File: config.mk
export PLATFORM = asap7
export DESIGN_NAME = srjf_sched_param
export DESIGN_NICKNAME = d
export VERILOG_FILES = /design/src/rtl/srjf_pkg.sv /design/src/rtl/srjf_min_select.sv /design/src/rtl/srjf_sched_param.sv
export SDC_FILE = /design/constraint.sdc
export NUM_CORES = 1
export LEC_CHECK = 0
export BUFFER_PORTS_ARGS = -buffer_cell BUFx4_ASAP7_75t_R
export CAP_MARGIN = 40
export CORE_AREA = 1 1 19.7 19.9
export CORNER = TC
export CTS_BUF_LIST = BUFx4_ASAP7_75t_R BUFx8_ASAP7_75t_R
export CTS_CLUSTER_SIZE = 28
export DETAILED_ROUTE_END_ITERATION = 8
export DIE_AREA = 0 0 20.7 20.9
export PLACE_DENSITY_LB_ADDON = 0.12
export SYNTH_ARGS = -nofsm -noshare
export SYNTH_HDL_FRONTEND = slang
export SYNTH_SLANG_ARGS = --single-unit
File: constraint.sdc
# times in ps, capacitances in fF
create_clock -name clk -period 1360 [get_ports clk]
set_clock_uncertainty 15 [all_clocks]
set_input_delay 0 -clock clk [delete_from_list [all_inputs] [get_ports clk]]
set_output_delay 0 -clock clk [all_outputs]
set_load 2 [all_outputs]
File: src/rtl/srjf_pkg.sv
// Shared types and default constants for the SRJF task scheduler.
// The optional statistics counters are controlled by the SRJF_STATS_EN macro
// in srjf_sched_param.
package srjf_pkg;

    localparam int NUM_SLOTS_DEF = 5;
    localparam int REM_W_DEF     = 4;
    localparam int ID_W_DEF      = 16;
    localparam int AGE_W_DEF     = 6;

    typedef enum logic {
        S_INIT = 1'b0,
        S_EXEC = 1'b1
    } srjf_state_e;

    // One resident task slot at the default widths.
    typedef struct packed {
        logic [REM_W_DEF-1:0] rem;
        logic [AGE_W_DEF-1:0] age;
        logic [ID_W_DEF-1:0]  id;
    } slot_t;

    // Value driven on task_out when nothing is served.
    localparam logic [ID_W_DEF-1:0] TASK_OUT_IDLE = '1;

endpackage

File: src/rtl/srjf_min_select.sv
// Combinational argmin over the resident slots: smallest remaining time wins,
// ties go to the oldest slot, remaining ties go to the lowest index.
module srjf_min_select #(
    parameter int N     = 5,
    parameter int REM_W = 4,
    parameter int AGE_W = 6,
    parameter int IDX_W = $clog2(N)
) (
    input  logic             en,
    input  logic [REM_W-1:0] rem [N],
    input  logic [AGE_W-1:0] age [N],
    output logic [IDX_W-1:0] sel_idx,
    output logic             sel_valid
);

    logic [REM_W-1:0] best_rem;
    logic [AGE_W-1:0] best_age;

    // Scan in index order; strict comparisons keep the lowest index on full ties.
    always_comb begin
        sel_valid = 1'b0;
        sel_idx   = '0;
        best_rem  = '0;
        best_age  = '0;
        for (int i = 0; i < N; i++) begin
            if (en && (rem[i] != '0)) begin
                if (!sel_valid || (rem[i] < best_rem) ||
                    ((rem[i] == best_rem) && (age[i] > best_age))) begin
                    sel_valid = 1'b1;
                    sel_idx   = IDX_W'(i);
                    best_rem  = rem[i];
                    best_age  = age[i];
                end
            end
        end
    end

endmodule

File: src/rtl/srjf_sched_param.sv
// Shortest-Remaining-Job-First scheduler with NUM_SLOTS resident task slots.
// Grants one service unit per cycle to the selected slot.
// Valid/ready: a task is transferred on every rising edge where
// in_valid && in_ready; in_ready never depends on in_valid.
// Optional statistics counters: define SRJF_STATS_EN.
module srjf_sched_param
    import srjf_pkg::*;
#(
    parameter int NUM_SLOTS = NUM_SLOTS_DEF,
    parameter int REM_W     = REM_W_DEF,
    parameter int ID_W      = ID_W_DEF,
    parameter int AGE_W     = AGE_W_DEF,
    parameter int OCC_W     = $clog2(NUM_SLOTS + 1)
) (
    input  logic                  clk,
    input  logic                  rst_n,
    input  logic                  st,
    input  logic                  in_valid,
    output logic                  in_ready,
    input  logic [REM_W+ID_W-1:0] task_in,
    output logic                  task_valid,
    output logic [ID_W-1:0]       task_out,
    output logic                  done,
    output logic                  empty,
    output logic [OCC_W-1:0]      occupancy,
    output srjf_state_e           state_dbg
`ifdef SRJF_STATS_EN
    ,
    output logic [31:0]           stat_done_cnt,
    output logic [31:0]           stat_busy_cnt
`endif
);

    localparam int IDX_W = $clog2(NUM_SLOTS);

    srjf_state_e      state_q, state_d;
    logic [REM_W-1:0] rem_q [NUM_SLOTS];
    logic [AGE_W-1:0] age_q [NUM_SLOTS];
    logic [ID_W-1:0]  id_q  [NUM_SLOTS];

    logic [OCC_W-1:0] occ;
    logic             free_found;
    logic [IDX_W-1:0] free_idx;
    logic             accept;
    logic [IDX_W-1:0] sel_idx;
    logic             sel_valid;
    logic [REM_W-1:0] new_rem;
    logic [ID_W-1:0]  new_id;

    assign new_rem = task_in[REM_W+ID_W-1:ID_W];
    assign new_id  = task_in[ID_W-1:0];

    // State register.
    always_ff @(posedge clk or negedge rst_n) begin
        if (!rst_n) state_q <= S_INIT;
        else        state_q <= state_d;
    end

    // Next state: leave S_INIT on start, then remain in S_EXEC until reset.
    always_comb begin
        state_d = state_q;
        case (state_q)
            S_INIT:  if (st) state_d = S_EXEC;
            S_EXEC:  state_d = S_EXEC;
            default: state_d = S_INIT;
        endcase
    end

    assign state_dbg = state_q;

    // Occupancy count and lowest-index free slot from the registered state only,
    // so a slot emptied this cycle is not reused until the next one.
    always_comb begin
        occ        = '0;
        free_found = 1'b0;
        free_idx   = '0;
        for (int i = 0; i < NUM_SLOTS; i++) begin
            if (rem_q[i] != '0) begin
                occ = occ + OCC_W'(1);
            end else if (!free_found) begin
                free_found = 1'b1;
                free_idx   = IDX_W'(i);
            end
        end
    end

    assign in_ready  = (state_q == S_EXEC) && (occ < OCC_W'(NUM_SLOTS));
    assign accept    = in_valid && in_ready;
    assign empty     = (occ == '0);
    assign occupancy = occ;

    srjf_min_select #(
        .N     (NUM_SLOTS),
        .REM_W (REM_W),
        .AGE_W (AGE_W),
        .IDX_W (IDX_W)
    ) u_min_select (
        .en        (state_q == S_EXEC),
        .rem       (rem_q),
        .age       (age_q),
        .sel_idx   (sel_idx),
        .sel_valid (sel_valid)
    );

    assign task_valid = sel_valid;
    assign task_out   = sel_valid ? id_q[sel_idx] : '1;
    assign done       = sel_valid && (rem_q[sel_idx] == REM_W'(1));

    // Slot update: serve the selected slot, age the waiting ones, fill a free
    // slot with an accepted task. A free slot is never the selected one.
    always_ff @(posedge clk or negedge rst_n) begin
        if (!rst_n) begin
            for (int i = 0; i < NUM_SLOTS; i++) begin
                rem_q[i] <= '0;
                age_q[i] <= '0;
                id_q[i]  <= '0;
            end
        end else if (state_q == S_INIT) begin
            for (int i = 0; i < NUM_SLOTS; i++) begin
                rem_q[i] <= '0;
                age_q[i] <= '0;
                id_q[i]  <= '0;
            end
        end else begin
            for (int i = 0; i < NUM_SLOTS; i++) begin
                if (sel_valid && (sel_idx == IDX_W'(i))) begin
                    rem_q[i] <= rem_q[i] - REM_W'(1);
                    if (rem_q[i] == REM_W'(1)) age_q[i] <= '0;
                end else if (rem_q[i] != '0) begin
                    if (age_q[i] != '1) age_q[i] <= age_q[i] + AGE_W'(1);
                end else if (accept && (free_idx == IDX_W'(i))) begin
                    rem_q[i] <= new_rem;
                    age_q[i] <= '0;
                    id_q[i]  <= new_id;
                end
            end
        end
    end

`ifdef SRJF_STATS_EN
    // Completion and busy-cycle counters, wrapping, held at zero in S_INIT.
    always_ff @(posedge clk or negedge rst_n) begin
        if (!rst_n) begin
            stat_done_cnt <= '0;
            stat_busy_cnt <= '0;
        end else if (state_q == S_INIT) begin
            stat_done_cnt <= '0;
            stat_busy_cnt <= '0;
        end else begin
            if (done)       stat_done_cnt <= stat_done_cnt + 32'd1;
            if (task_valid) stat_busy_cnt <= stat_busy_cnt + 32'd1;
        end
    end
`endif

endmodule
* Word-level counts from Yosys, hierarchy flattened
Index checks and enable logic that the tools add are counted.
Word-level totals: input port bits 24, register bits 131, word-level logic and storage cells 277, output and inout bits 24
Operators by class: mux-type cells 115, reduce and logical (&&, ||, !) cells 57, equality and inequality tests 63, add/sub/neg operators 14, bitwise gates (word level) 2, $lt $le $gt $ge 10
Operators by type and width (number):
- two-way mux 16 bit | 18
- two-way mux 6 bit | 32
- two-way mux 4 bit | 24
- two-way mux 80 bit | 1
- two-way mux 3 bit | 18
- binary-select mux 16 bit (select 3 bit) | 1
- adder 6 x 1 -> 6 bit, second input constant | 5
- two-way mux 30 bit | 1
- inequality test 6 bit, second input constant | 5
- AND reduction 3 bit | 10
- == test 4 x 1 -> 1 bit, second input constant | 6
- > comparator 6 bit | 4
- logical AND 1 bit | 22
- two-way mux 20 bit | 1
- inequality test 2 bit, second input constant | 10
- inequality test 4 x 1 -> 1 bit, second input constant | 5
- nonzero test 4 bit | 5
- subtractor 4 x 1 -> 4 bit, second input constant | 5
- inequality test 3 x 2 -> 1 bit, second input constant | 6
- two-way mux 1 bit | 17
- == test 4 bit | 4
- less-than comparator 4 bit | 4
- inequality test 4 x 3 -> 1 bit, second input constant | 4
- inequality test 3 x 1 -> 1 bit, second input constant | 5
- 17 further kinds | 48

* Longest topological paths before layout
Gate-level depths: netlist of the first run.
word-level depth 29, depth in mapped cells 31, depth with buffers taken out 22

* Cells and area by module
Synthesis of the first run repeated with hierarchy kept, for this count alone.
Unflattened totals: cell total of the unflattened synthesis 1208, area, all modules 155.904 um^2
Modules (own cells, without submodules):
- srjf_sched_param | cells each 848, times used 1, area an instance 118.798 um^2, sequential area each 49.659 um^2
- srjf_min_select | cells each 360, times used 1, area an instance 37.106 um^2, sequential area each 0.000 um^2

* Worst setup path before layout of the first run
OpenSTA, ideal clock, no wires.
path kind reg2reg, from register rem_q[16] (netlist name), to register age_q[26] (netlist name), data required time 1316.7 ps, path slack 432.0 ps, stages on the path, launching flop included 29, period minus slack after synthesis 928.0 ps, library setup time 28.3 ps, arrival 884.7 ps, cell sequence DFFASRHQNx1 > BUFx6f > AND4x1 > BUFx6f > OR2x2 > BUFx6f > AOI221x1 > AO221x2 > OR2x6 > AO21x2 > AO21x2 > AO222x2 > OAI22x1 > AND3x4 > BUFx6f > NOR3x1 > OAI21x1 > AND5x2 > AOI221x1 > BUFx6f > OA211x2 > AOI211x1 > MAJx2 > OA31x2 > AOI211x1 > OR3x1 > OA211x2 > BUFx6f > OAI21x1
On the way: cells in the longest elaborated chain, start to end 27, elaborated cells between the ends (all ways) 97
RTL lines:
- start: declaration | RTL line srjf_sched_param.sv:37 | logic [REM_W-1:0] rem_q [NUM_SLOTS];
- start signal: indexed assignment | RTL line srjf_sched_param.sv:127 | rem_q[i] <= rem_q[i] - REM_W'(1);
- start signal: indexed assignment | RTL line srjf_sched_param.sv:132 | rem_q[i] <= new_rem;
- nonzero test 4 bit | RTL line srjf_min_select.sv:26, srjf_sched_param.sv:78, srjf_sched_param.sv:129
- logical AND 1 bit | RTL line srjf_min_select.sv:26 | if (en && (rem[i] != '0)) begin
- two-way mux 6 bit (tied with other cells) | RTL line srjf_min_select.sv:26
- > comparator 6 bit (tied with other cells) | RTL line srjf_min_select.sv:28 | ((rem[i] == best_rem) && (age[i] > best_age))) begin
- logical AND 1 bit or logical OR 1 bit (tied branches) | RTL line srjf_min_select.sv:28, srjf_min_select.sv:27
- logical OR 1 bit | RTL line srjf_min_select.sv:27 | if (!sel_valid || (rem[i] < best_rem) ||
- two-way mux 6 bit (tied with other cells) | RTL line srjf_min_select.sv:27
- two-way mux 6 bit (tied with other cells) | RTL line srjf_min_select.sv:26
- [11 not listed]
- logical AND 1 bit or logical OR 1 bit (tied branches) | RTL line srjf_min_select.sv:28, srjf_min_select.sv:27
- logical OR 1 bit | RTL line srjf_min_select.sv:27
- two-way mux 3 bit | RTL line srjf_min_select.sv:27
- two-way mux 3 bit | RTL line srjf_min_select.sv:26
- logical NOT 3 bit | RTL line srjf_sched_param.sv:126 | if (sel_valid && (sel_idx == IDX_W'(i))) begin
- logical AND 1 bit | RTL line srjf_sched_param.sv:126
- inequality test 4 x 2 -> 1 bit (no line) (tied with other cells)
- AND reduction 3 bit (no line) or two-way mux 30 bit (tied branches)
- end signal: indexed assignment | RTL line srjf_sched_param.sv:121 | age_q[i] <= '0;
- end signal: indexed assignment | RTL line srjf_sched_param.sv:128 | if (rem_q[i] == REM_W'(1)) age_q[i] <= '0;
- end signal: indexed assignment | RTL line srjf_sched_param.sv:133 | age_q[i] <= '0;
- end: declaration | RTL line srjf_sched_param.sv:38 | logic [AGE_W-1:0] age_q [NUM_SLOTS];
Several ways; a longest one is shown, not always the timed one. A chain may end at the register's enable or synchronous reset.

* Final worst setup path of the first run
from register rem_q[16] (netlist name), to output port done
On the way: cells in the longest elaborated chain, start to end 29, elaborated cells between the ends (all ways) 67
RTL lines:
- nonzero test 4 bit | RTL line srjf_min_select.sv:26
- logical AND 1 bit | RTL line srjf_min_select.sv:26
- two-way mux 6 bit (tied with other cells) | RTL line srjf_min_select.sv:26
- > comparator 6 bit (tied with other cells) | RTL line srjf_min_select.sv:28
- logical AND 1 bit or logical OR 1 bit (tied branches) | RTL line srjf_min_select.sv:28, srjf_min_select.sv:27
- logical OR 1 bit | RTL line srjf_min_select.sv:27
- two-way mux 6 bit (tied with other cells) | RTL line srjf_min_select.sv:27
- two-way mux 6 bit (tied with other cells) | RTL line srjf_min_select.sv:26
- [12 not listed]
- logical OR 1 bit | RTL line srjf_min_select.sv:27
- two-way mux 3 bit | RTL line srjf_min_select.sv:27
- two-way mux 3 bit | RTL line srjf_min_select.sv:26
- NOT 3 -> 4 bit (implied by the code) | RTL line srjf_sched_param.sv:107 | assign done = sel_valid && (rem_q[sel_idx] == REM_W'(1));
- binary-select mux 4 bit (select 3 bit) | RTL line srjf_sched_param.sv:107
- two-way mux 4 bit (implied by the code) (2 in series) | RTL line srjf_sched_param.sv:107
- == test 4 x 1 -> 1 bit | RTL line srjf_sched_param.sv:107
- logical AND 1 bit * | RTL line srjf_sched_param.sv:107
- end: declaration | RTL line srjf_sched_param.sv:23 | output logic done,
Mark *: on every way between the ends. The rest lies on a longest branch, timed or not. The select of a mux whose other input is x is not followed.

==> run_results.csv, run 1 <==
group,metric,value,unit
final_layout,fin_area,176.3,um2
floorplan,pin_count,48,
critical_path,crit_path_end_kind,"output pin",
sta,worst_slew_pin_slew,192.1,ps
synth,synth_cell_types,53,
clock_network,htreeDepth,4,
synth,synth_top_area_share,31.99,%
synth,synth_comb_area_leader,"compound AO/OA/AOI/OAI gates",
routing,drtPass1Iterations,4,
routing,drcViolationCount,0,
min_path,min-delay-start,"task_in[16]",
routing,wirelength,3977,um
floorplan,core,347.1,um2
global_routing,grt_usage,11.08,%
final_layout,fin_util,50.78,%
sta,hold_ws,7.033,ps
global_routing,overflow,0,
routing,dr.first_iter.drc_count,445,
sta,fin_setup_tns,0,ps
synth,synth_seq_area_share,31.99,%
placement,gp_congestion,0.5926,
clock_network,clockRootBuffer,"BUFx4",
placement,placed_area,163.2,um2
floorplan,start_util,44.73,%
floorplan,die_x,20.70,um
routing,wl_m4,338,um
clock_network,cts_max_path_buffers,2,
final_layout,n_antenna_cell,0,
job,max_cap_viol_count,0,
clock_network,cts_tree,"built",
routing,vias_per_cell,8.215,
synth,synth_cells,1177,
global_routing,grt_pass1_wl,6080,um
synth,synth.avg_cell_area,0.1319,um2
clock_network,path_clk_slew,21,ps
routing,routed-wl-m3,2012,um
clock_network,clock_sinks,131,
floorplan,fp.dieH,20.90,um
final_layout,mostFrequentLayoutCells,"NAND2x1 (149), OA211x2 (131), DFFASRHQNx1 (131), TIEHIx1 (131), BUFx2 (109)",
clock_network,clock_latency,84,ps
synth,yosys.area_share.simple,26.05,%
sta,setup_viol,0,
sta,rsz0062_at_grt,"no",
critical_path,r2r-start,"rem_q[16]",
synth,syn_area,155.2,um2
final_layout,layout.nets,1421,
routing,wl_per_cell,2.569,um
sta,hold_violations,0,
sta,fin_crit_sh,96.70,%
synth,yosys-top-cells-area,"DFFASRHQNx1 (32%), OA211x2 (9.8%), NAND2x1 (8.4%)",
floorplan,rows,69,
routing,wl_m2,1580,um
sta,slew_viol_final,0,
final_layout,drive_above_1_share,36.31,%
sta,period_minus_slack,1315,ps
synth,synth_warnings,1,
synth,synth_compound_area_share,33.02,%
final_layout,nFillCells,1891,
min_path,whs_path_depth,5,
final_layout,layout_commonest_cell,"NAND2x1",
sta,max_clock_freq,0.7604,GHz
min_path,worstHoldEndpoint,"rem_q[16]",
global_routing,grt_pass1_vias,11040,
global_routing,grt_max_degree,67,
critical_path,cp.arrival,1300,ps
routing,vias,12720,
critical_path,critPathKind,"reg -> out",
run_status,status,"completed",
clock_network,cts_setup_buffers,0,
critical_path,crit_path_max_fanout,17,
final_layout,area_growth,13.53,%
critical_path,cp-start-kind,"flop",
min_path,hp-class,"in -> reg",
synth,synth_largest_area_cell,"DFFASRHQNx1",
critical_path,worst_ep_required_time,1345,ps
synth,synthAdderAreaFrac,0.3381,%
placement,port_buffers,47,
placement,post-dp-hpwl,2686,um
critical_path,reg2reg_depth,23,
critical_path,rr_endpoint,"age_q[3]",
synth,synth_xor_xnor_area_share,1.136,%
routing,drtAntennaViolNets,0,
sta,maxSlewHeadroom,39.98,%
critical_path,rrSetupSlack,132,ps
floorplan,die_area,432.6,um2
clock_network,cts_buffers,17,
synth,ys_ff_latch,131,
==> critical path: stages (launching register included) <==
cell,delay [ps]
DFFASRHQNx1,95
AND4x1,97
OR2x2,58
AOI221x1,34
AO221x2,49
NOR2x1,41
OAI21x1,23
AO32x1,35
OR4x1,38
OA31x2,30
OAI21x1,52
NAND2x1,70
OA211x2,49
OR5x1,53
AO221x2,50
AO21x1,62
BUFx3,46
AO31x2,25
OR5x1,43
AO31x2,26
AO211x2,51
NAND2x2,71
OR3x1,29
AND3x1,25
BUFx4,26
==> per-stage QoR <==
step                      std cells  setup slack, ps
after floorplan                1307            432.0
after global placement         1403            138.9
after detailed placement       1405            117.6
after CTS                      1547            36.44
after global routing           1548            2.491
final                          1548            44.90
==> worst max-delay path by stage <==
stage / startpoint / end / slack (ps)
6_report: rem_q[16] / done / 45
5_1_grt: rem_q[16] / done / 2
4_1_cts: rem_q[16] / done / 36
3_5_place_dp: rem_q[16] / age_q[3] / 118
3_3_place_gp: rem_q[16] / age_q[3] / 139
2_1_floorplan: rem_q[16] / age_q[26] / 432
==> Yosys cell counts (all sizes together) <==
master,number
XOR2,1
OA221,1
INV,73
OAI21,30
AND3,44
TIEHI,1
AOI21,14
OA222,8
OR2,34
NAND3,5
AND4,17
AND5,2
OA22,5
NOR3,4
AOI211,11
OA33,2
OR3,79
OA31,6
XNOR2,10
AOI221,7
OA21,31
BUF,99
AND2,48
AO22,6
AO211,9
AO31,5
DFFASRHQN,131
AOI22,3
OAI22,17
OA211,131
AO21,96
AO222,1
NOR2,32
NAND2,151
AO221,22
AO32,13
OR5,4
OR4,20
MAJ,4
==> timing repair <==
| action | in CTS | in global routing |
|---|---|---|
| endpoints found under the setup margin | 0 | 17 |
| hold buffers | 110 | 0 |
| endpoints found under the hold margin | 173 | 0 |
==> state kept, by name, summed over array words and instances, names as in the netlist <==
signal and count:
age_q 30, id_q 80, state_dbg 1, rem_q 20
==> cell type report <==
cell class / count / area [um2] / area share, %
tap: 138 / 4.024 / 2.283
sequential: 131 / 49.66 / 28.17
clock inverter: 12 / 1.414 / 0.8024
clock buffer: 20 / 3.353 / 1.903
multi-input combinational: 874 / 94.14 / 53.41
timing repair buffer: 169 / 14.73 / 8.355
inverter: 73 / 3.208 / 1.820
tie: 131 / 5.730 / 3.251
==> kinds of logic (layout without fill, tap and decap cells) <==
kind of cell / Yosys count / count (layout)
fa+ha+maj: 4 / 4
compound gates: 418 / 418
flops: 131 / 131
simple gates: 440 / 441
xor+xnor: 11 / 11
other cells: 1 / 131
buf+inv: 172 / 274
==> metal layers <==
| layer | vias up | part of all wire [%] | global-route usage, % |
|---|---|---|---|
| M6 | 0 | 0 | 0 |
| M7 | - | 0 | 0 |
| M5 | 0 | 1.2 | 1.585 |
| M3 | 780 | 51 | 23.15 |
| M4 | 62 | 8.5 | 2.447 |
| M2 | 7238 | 40 | 26.54 |
| M1 | 4637 | - | - |
Power of run 1 is not shown: default switching activity piles up to over one toggle a cycle in this logic, so the estimate is an artifact.
==> run 2: changes to the inputs <==
- PLACE_DENSITY_LB_ADDON: 0.12 -> 0.2
==> run 2 against run 1 <==
Critical path depth did not move. Sequential share of layout area fell by 0.084 points. Die area did not move. Worst setup slack improved by 4.4 ps. Via count rose by 1.3%. Non-clock buffer count rose by 2. Cell area rose by 0.30%. Routed wire length fell by 2.0%. Core utilization rose by 0.15 points. Largest cell class unchanged.
==> run_results.csv, run 2 (same netlist as run 1, synthesis figures left out) <==
group,metric,value,unit
run_status,status,"completed",
floorplan,pin_count,48,
routing,drtPass1Iterations,4,
critical_path,worst_ep_required_time,1345,ps
routing,wl_per_cell,2.516,um
floorplan,fp.dieH,20.90,um
final_layout,drive_above_1_share,36.36,%
critical_path,crit_path_end_kind,"output pin",
clock_network,cts_max_path_buffers,2,
sta,worst_slew_pin_slew,190.6,ps
sta,fin_setup_tns,0,ps
sta,slew_viol_final,0,
floorplan,start_util,44.73,%
final_layout,largest_reg_flops,80,
clock_network,clock_sinks,131,
critical_path,crit_path_top_delay_cell,"AND4x1",
routing,vias,12880,
min_path,hp-class,"in -> async",
final_layout,area_growth,13.87,%
sta,period_minus_slack,1311,ps
clock_network,clock_latency,84,ps
floorplan,die_area,432.6,um2
critical_path,cp.arrival,1296,ps
final_layout,regMostFlops,"id_q",
sta,fin_crit_sh,96.38,%
job,max_cap_viol_count,0,
global_routing,overflow,0,
critical_path,cpPeakStageDelay,95,ps
clock_network,cts_buffers,17,
clock_network,htreeDepth,4,
critical_path,path_cells,"AND4x1 -> OR2x2 -> AOI221x1 -> AO221x2 -> NOR2x1 -> OA211x2 -> AOI211x1 -> OR4x1 -> OA31x2 -> OAI21x1 -> NAND2x1 -> OA211x2 -> OR5x1 -> AO221x2 -> AO21x1 -> BUFx3 -> AO31x2 -> OR5x1 -> AO31x2 -> AO211x2 -> NAND2x2 -> OR3x1 -> AND3x1 -> BUFx4",
floorplan,die_x,20.70,um
global_routing,grt_usage,10.74,%
placement,post-dp-hpwl,2583,um
clock_network,cts_tree,"built",
critical_path,crit_buf_inv,2,
clock_network,path_clk_slew,18,ps
critical_path,reg2reg_depth,23,
critical_path,cp-start-kind,"flop",
final_layout,layout_commonest_cell,"NAND2x1",
final_layout,n_antenna_cell,0,
routing,drcViolationCount,0,
critical_path,crit_path_max_fanout,18,
routing,dr.first_iter.drc_count,306,
placement,port_buffers,47,
sta,setup_viol,0,
critical_path,critPathKind,"reg -> out",
final_layout,layout.nets,1423,
global_routing,grt_pass1_vias,11280,
sta,max_clock_freq,0.7629,GHz
sta,rsz0062_at_grt,"no",
routing,drtAntennaViolNets,0,
global_routing,grt_pass1_wl,5973,um
final_layout,mostFrequentLayoutCells,"NAND2x1 (149), OA211x2 (131), DFFASRHQNx1 (131), TIEHIx1 (131), BUFx2 (110)",
floorplan,core,347.1,um2
clock_network,clockRootBuffer,"BUFx4",
global_routing,grt_max_degree,75,
final_layout,top_regs,"id_q (80), age_q (30), rem_q (20)",
placement,gp_congestion,0.6083,
sta,hold_violations,0,
floorplan,rows,69,
routing,wirelength,3897,um
critical_path,crit_family,"simple AND/OR/NAND/NOR gates",
sta,maxSlewHeadroom,40.42,%
routing,vias_per_cell,8.313,
clock_network,cts_setup_buffers,0,
critical_path,crit_cells,24,
[run 2: layout make-up]
| cell class | count | area, um2 |
|---|---|---|
| Sequential cell | 131 | 49.66 |
| Clock inverter | 12 | 1.823 |
| Timing Repair Buffer | 171 | 14.94 |
| Fill cell | 1738 | 170.3 |
| Tie cell | 131 | 5.730 |
| Inverter | 73 | 3.208 |
| Clock buffer | 19 | 3.251 |
| Tap cell | 138 | 4.024 |
| Multi-Input combinational cell | 874 | 94.14 |
[run 2: per-stage QoR]
step / worst slack, ps / hold WS [ps] / util, % / std cells / cell area (um2)
4_1_cts: 31.59 / 1.982 / 50.72 / 1545 / 176.1
2_1_floorplan: 432.0 / -36.16 / - / 1307 / 160.9
5_1_grt: 5.993 / 2.117 / 50.93 / 1549 / 176.8
3_5_place_dp: 110.6 / 19.45 / 46.94 / 1405 / 162.9
6_report: 49.26 / 6.353 / 50.93 / 1549 / 176.8
3_3_place_gp: 130.3 / 19.88 / 46.76 / 1403 / 162.3
[run 2: worst register-to-register path, stage by stage, from the launching register on]
cell and delay [ps]:
DFFASRHQNx1 93, AND4x1 97, OR2x2 59, AOI221x1 33, AO221x2 49, NOR2x1 41, OA211x2 44, AOI211x1 15
OR4x1 39, OA31x2 30, OAI21x1 53, NAND2x1 74, OA211x2 51, OR5x1 53, AO221x2 50, AO21x1 75
BUFx3 56, AO31x2 26, OR5x1 43, AO31x2 26, AO211x2 53, AO21x1 72, OA221x2 56, OAI21x1 17
[run 2: per-layer routing]
metal  wire (um)  part of all wire, %  vias to the layer above  track usage (%)
M7             0                    0                        -                0
M6             0                    0                        0                0
M5            69                  1.8                        0            2.000
M4           409                   10                       73            2.474
M3          1958                   50                      931            22.35
M2          1459                   37                     7233            25.30
M1             -                    -                     4640                -
[run 2: final timing paths]
kind	startpoint	endpoint	slack, ps
min in group clk	task_in[16]	rem_q[16]	10
setup / recovery	rem_q[16]	done	49
hold / removal	rst_n	id_q[45]	6
setup reg to reg	rem_q[16]	age_q[19]	116
max in group asynchronous	rst_n	id_q[49]	1237
hold reg to reg	age_q[23]	age_q[23]	52
[run 2: repair_timing]
item,4_1_cts,5_1_grt
hold buffers,109,2
endpoints found under the hold margin,181,15
setup endpoints to repair,0,17
Power of run 2 is left out for the same reason.
==> run 3: changes to the inputs <==
--- a/config.mk
+++ b/config.mk
@@ -6,5 +6,5 @@
 export NUM_CORES = 1
 export LEC_CHECK = 0
-export BUFFER_PORTS_ARGS = -buffer_cell BUFx4_ASAP7_75t_R
+export BUFFER_PORTS_ARGS = -buffer_cell BUFx2_ASAP7_75t_R
 export CAP_MARGIN = 40
 export CORE_AREA = 1 1 19.7 19.9
==> constraint.sdc (replaced) <==
# times in ps, capacitances in fF
create_clock -name clk -period 1360 [get_ports clk]
set_clock_uncertainty 15 [all_clocks]
set_input_delay 204 -clock clk [delete_from_list [all_inputs] [get_ports clk]]
set_output_delay 204 -clock clk [all_outputs]
set_load 2 [all_outputs]
==> run 3 against run 2 <==
Routed wire length decreased by 2.2%. Via count decreased by 2.8%. Worst setup slack got worse by 10 ps. Maximum frequency decreased by 0.79%. Core utilization decreased by 2.5 points. Count of clock-buffer cells in the layout increased by 3. Critical endpoint is now task_out[0].
==> run_results.csv, run 3 (same netlist as run 1, synthesis figures left out) <==
group,metric,value,unit
run_status,status,"completed",
sta,hold_violations,0,
global_routing,grt_pass1_wl,5785,um
floorplan,die_x,20.70,um
sta,fin_setup_tns,0,ps
clock_network,clock_sinks,131,
clock_network,clockRootBuffer,"BUFx4",
routing,wirelength,3812,um
floorplan,rows,69,
clock_network,path_clk_slew,17,ps
critical_path,cp-start-kind,"flop",
global_routing,grt_pass1_vias,10500,
routing,drtAntennaViolNets,0,
clock_network,cts_tree,"built",
routing,drcViolationCount,0,
sta,slew_viol_final,0,
critical_path,crit_path_start,"state_dbg",
final_layout,layout_commonest_cell,"NAND2x1",
placement,port_buffers,47,
sta,max_clock_freq,0.7569,GHz
sta,worst_slew_pin_slew,281.7,ps
critical_path,critPathKind,"reg -> out",
final_layout,mostFrequentLayoutCells,"NAND2x1 (149), OA211x2 (131), DFFASRHQNx1 (131), TIEHIx1 (131), AO21x1 (92)",
critical_path,worst_ep_required_time,1141,ps
clock_network,cts_buffers,17,
floorplan,core,347.1,um2
routing,dr.first_iter.drc_count,322,
min_path,min-delay-start,"age_q[23]",
floorplan,pin_count,48,
final_layout,n_antenna_cell,0,
final_layout,area_growth,8.198,%
critical_path,crit_path_max_fanout,22,
final_layout,drive_above_1_share,31.71,%
critical_path,cp_common_cell,"OR4x1",
critical_path,crit_path_top_delay_cell,"DFFASRHQNx1",
job,max_cap_viol_count,0,
sta,rsz0062_at_grt,"no",
sta,period_minus_slack,1321,ps
global_routing,grt_usage,10.46,%
final_layout,top_regs,"id_q (80), age_q (30), rem_q (20)",
clock_network,cts_max_path_buffers,2,
placement,gp_congestion,0.6139,
placement,post-dp-hpwl,2647,um
critical_path,r2r-start,"state_dbg",
routing,vias_per_cell,8.634,
critical_path,cp.arrival,1102,ps
clock_network,htreeDepth,4,
floorplan,start_util,44.73,%
clock_network,clock_latency,82,ps
routing,wl_m4,351,um
routing,wl_per_cell,2.629,um
routing,vias,12520,
floorplan,die_area,432.6,um2
sta,maxSlewHeadroom,11.97,%
final_layout,layout.nets,1323,
global_routing,grt_max_degree,105,
routing,routed-wl-m3,1914,um
final_layout,largest_reg_flops,80,
min_path,hp-class,"reg -> reg",
final_layout,regMostFlops,"id_q",
critical_path,cpPeakStageDelay,69,ps
sta,fin_crit_sh,97.14,%
sta,setup_viol,0,
global_routing,overflow,0,
routing,wl_m2,1481,um
routing,drtPass1Iterations,4,
critical_path,crit_path_end_kind,"output pin",
clock_network,ctsHoldBuffers,0,
floorplan,fp.dieH,20.90,um
run 3: cell count changes in the layout (fill, tap and decap cells not counted), moves of 2 or more:
cell,before,now
BUFx2,110,46
BUFx4,48,4
BUFx3,10,19
BUFx6f,0,4
INVx3,1,4
BUFx16f,2,0
INVx4,3,1
run 3: area by class of cell:
class / instances / area, um2
fill: 1833 / 179.1
multi-input combinational: 874 / 94.29
sequential: 131 / 49.66
timing repair buffer: 71 / 6.138
tie: 131 / 5.730
tap: 138 / 4.024
clock buffer: 22 / 3.630
inverter: 73 / 3.208
clock inverter: 10 / 1.298
run 3: final timing paths:
check / endpoint / slack, ps / cells after the start
worst min-delay path: age_q[23] / 52 / 1
worst min register to register: age_q[23] / 52 / 1
max in group asynchronous: id_q[54] / 1068 / 2
worst max-delay path: task_out[0] / 39 / 26
worst max register to register: age_q[21] / 291 / 24
min in group asynchronous: age_q[6] / 115 / 1
run 3: per-stage QoR:
step | hold slack [ps] | util, % | instance area, um2 | setup WS, ps | instances
2_1_floorplan | 48.00 | - | 160.9 | 258.1 | 1307
3_3_place_gp | 52.32 | 46.66 | 161.9 | 87.49 | 1413
3_5_place_dp | 51.95 | 46.78 | 162.4 | 69.06 | 1414
4_1_cts | 52.37 | 48.25 | 167.5 | 8.013 | 1447
5_1_grt | 54.07 | 48.40 | 168.0 | 11.10 | 1450
6_report | 52.45 | 48.40 | 168.0 | 38.88 | 1450
run 3: repair_timing:
| action | 4_1_cts | 5_1_grt |
|---|---|---|
| setup endpoints to repair | 17 | 17 |
| cloned | 1 | 0 |
| pin swaps | 0 | 2 |
| setup buffers | 0 | 3 |
| resized for setup | 1 | 2 |
run 3: metal layers:
| metal | GRT usage [%] | vias up | part of all wire (%) |
|---|---|---|---|
| M1 | - | 4440 | - |
| M4 | 2.483 | 77 | 9.2 |
| M3 | 21.41 | 800 | 50 |
| M6 | 0 | 0 | 0.026 |
| M5 | 1.557 | 2 | 1.7 |
| M2 | 25.36 | 7201 | 39 |
| M7 | 0 | - | 0 |
run 3: critical path: cells and delay by family, from the launching register on:
family          cells  cell delay (ps)
buf+inv             4              126
flops               1               69
compound gates     11              389
simple gates       11              409
Power of run 3 is left out for the same reason.
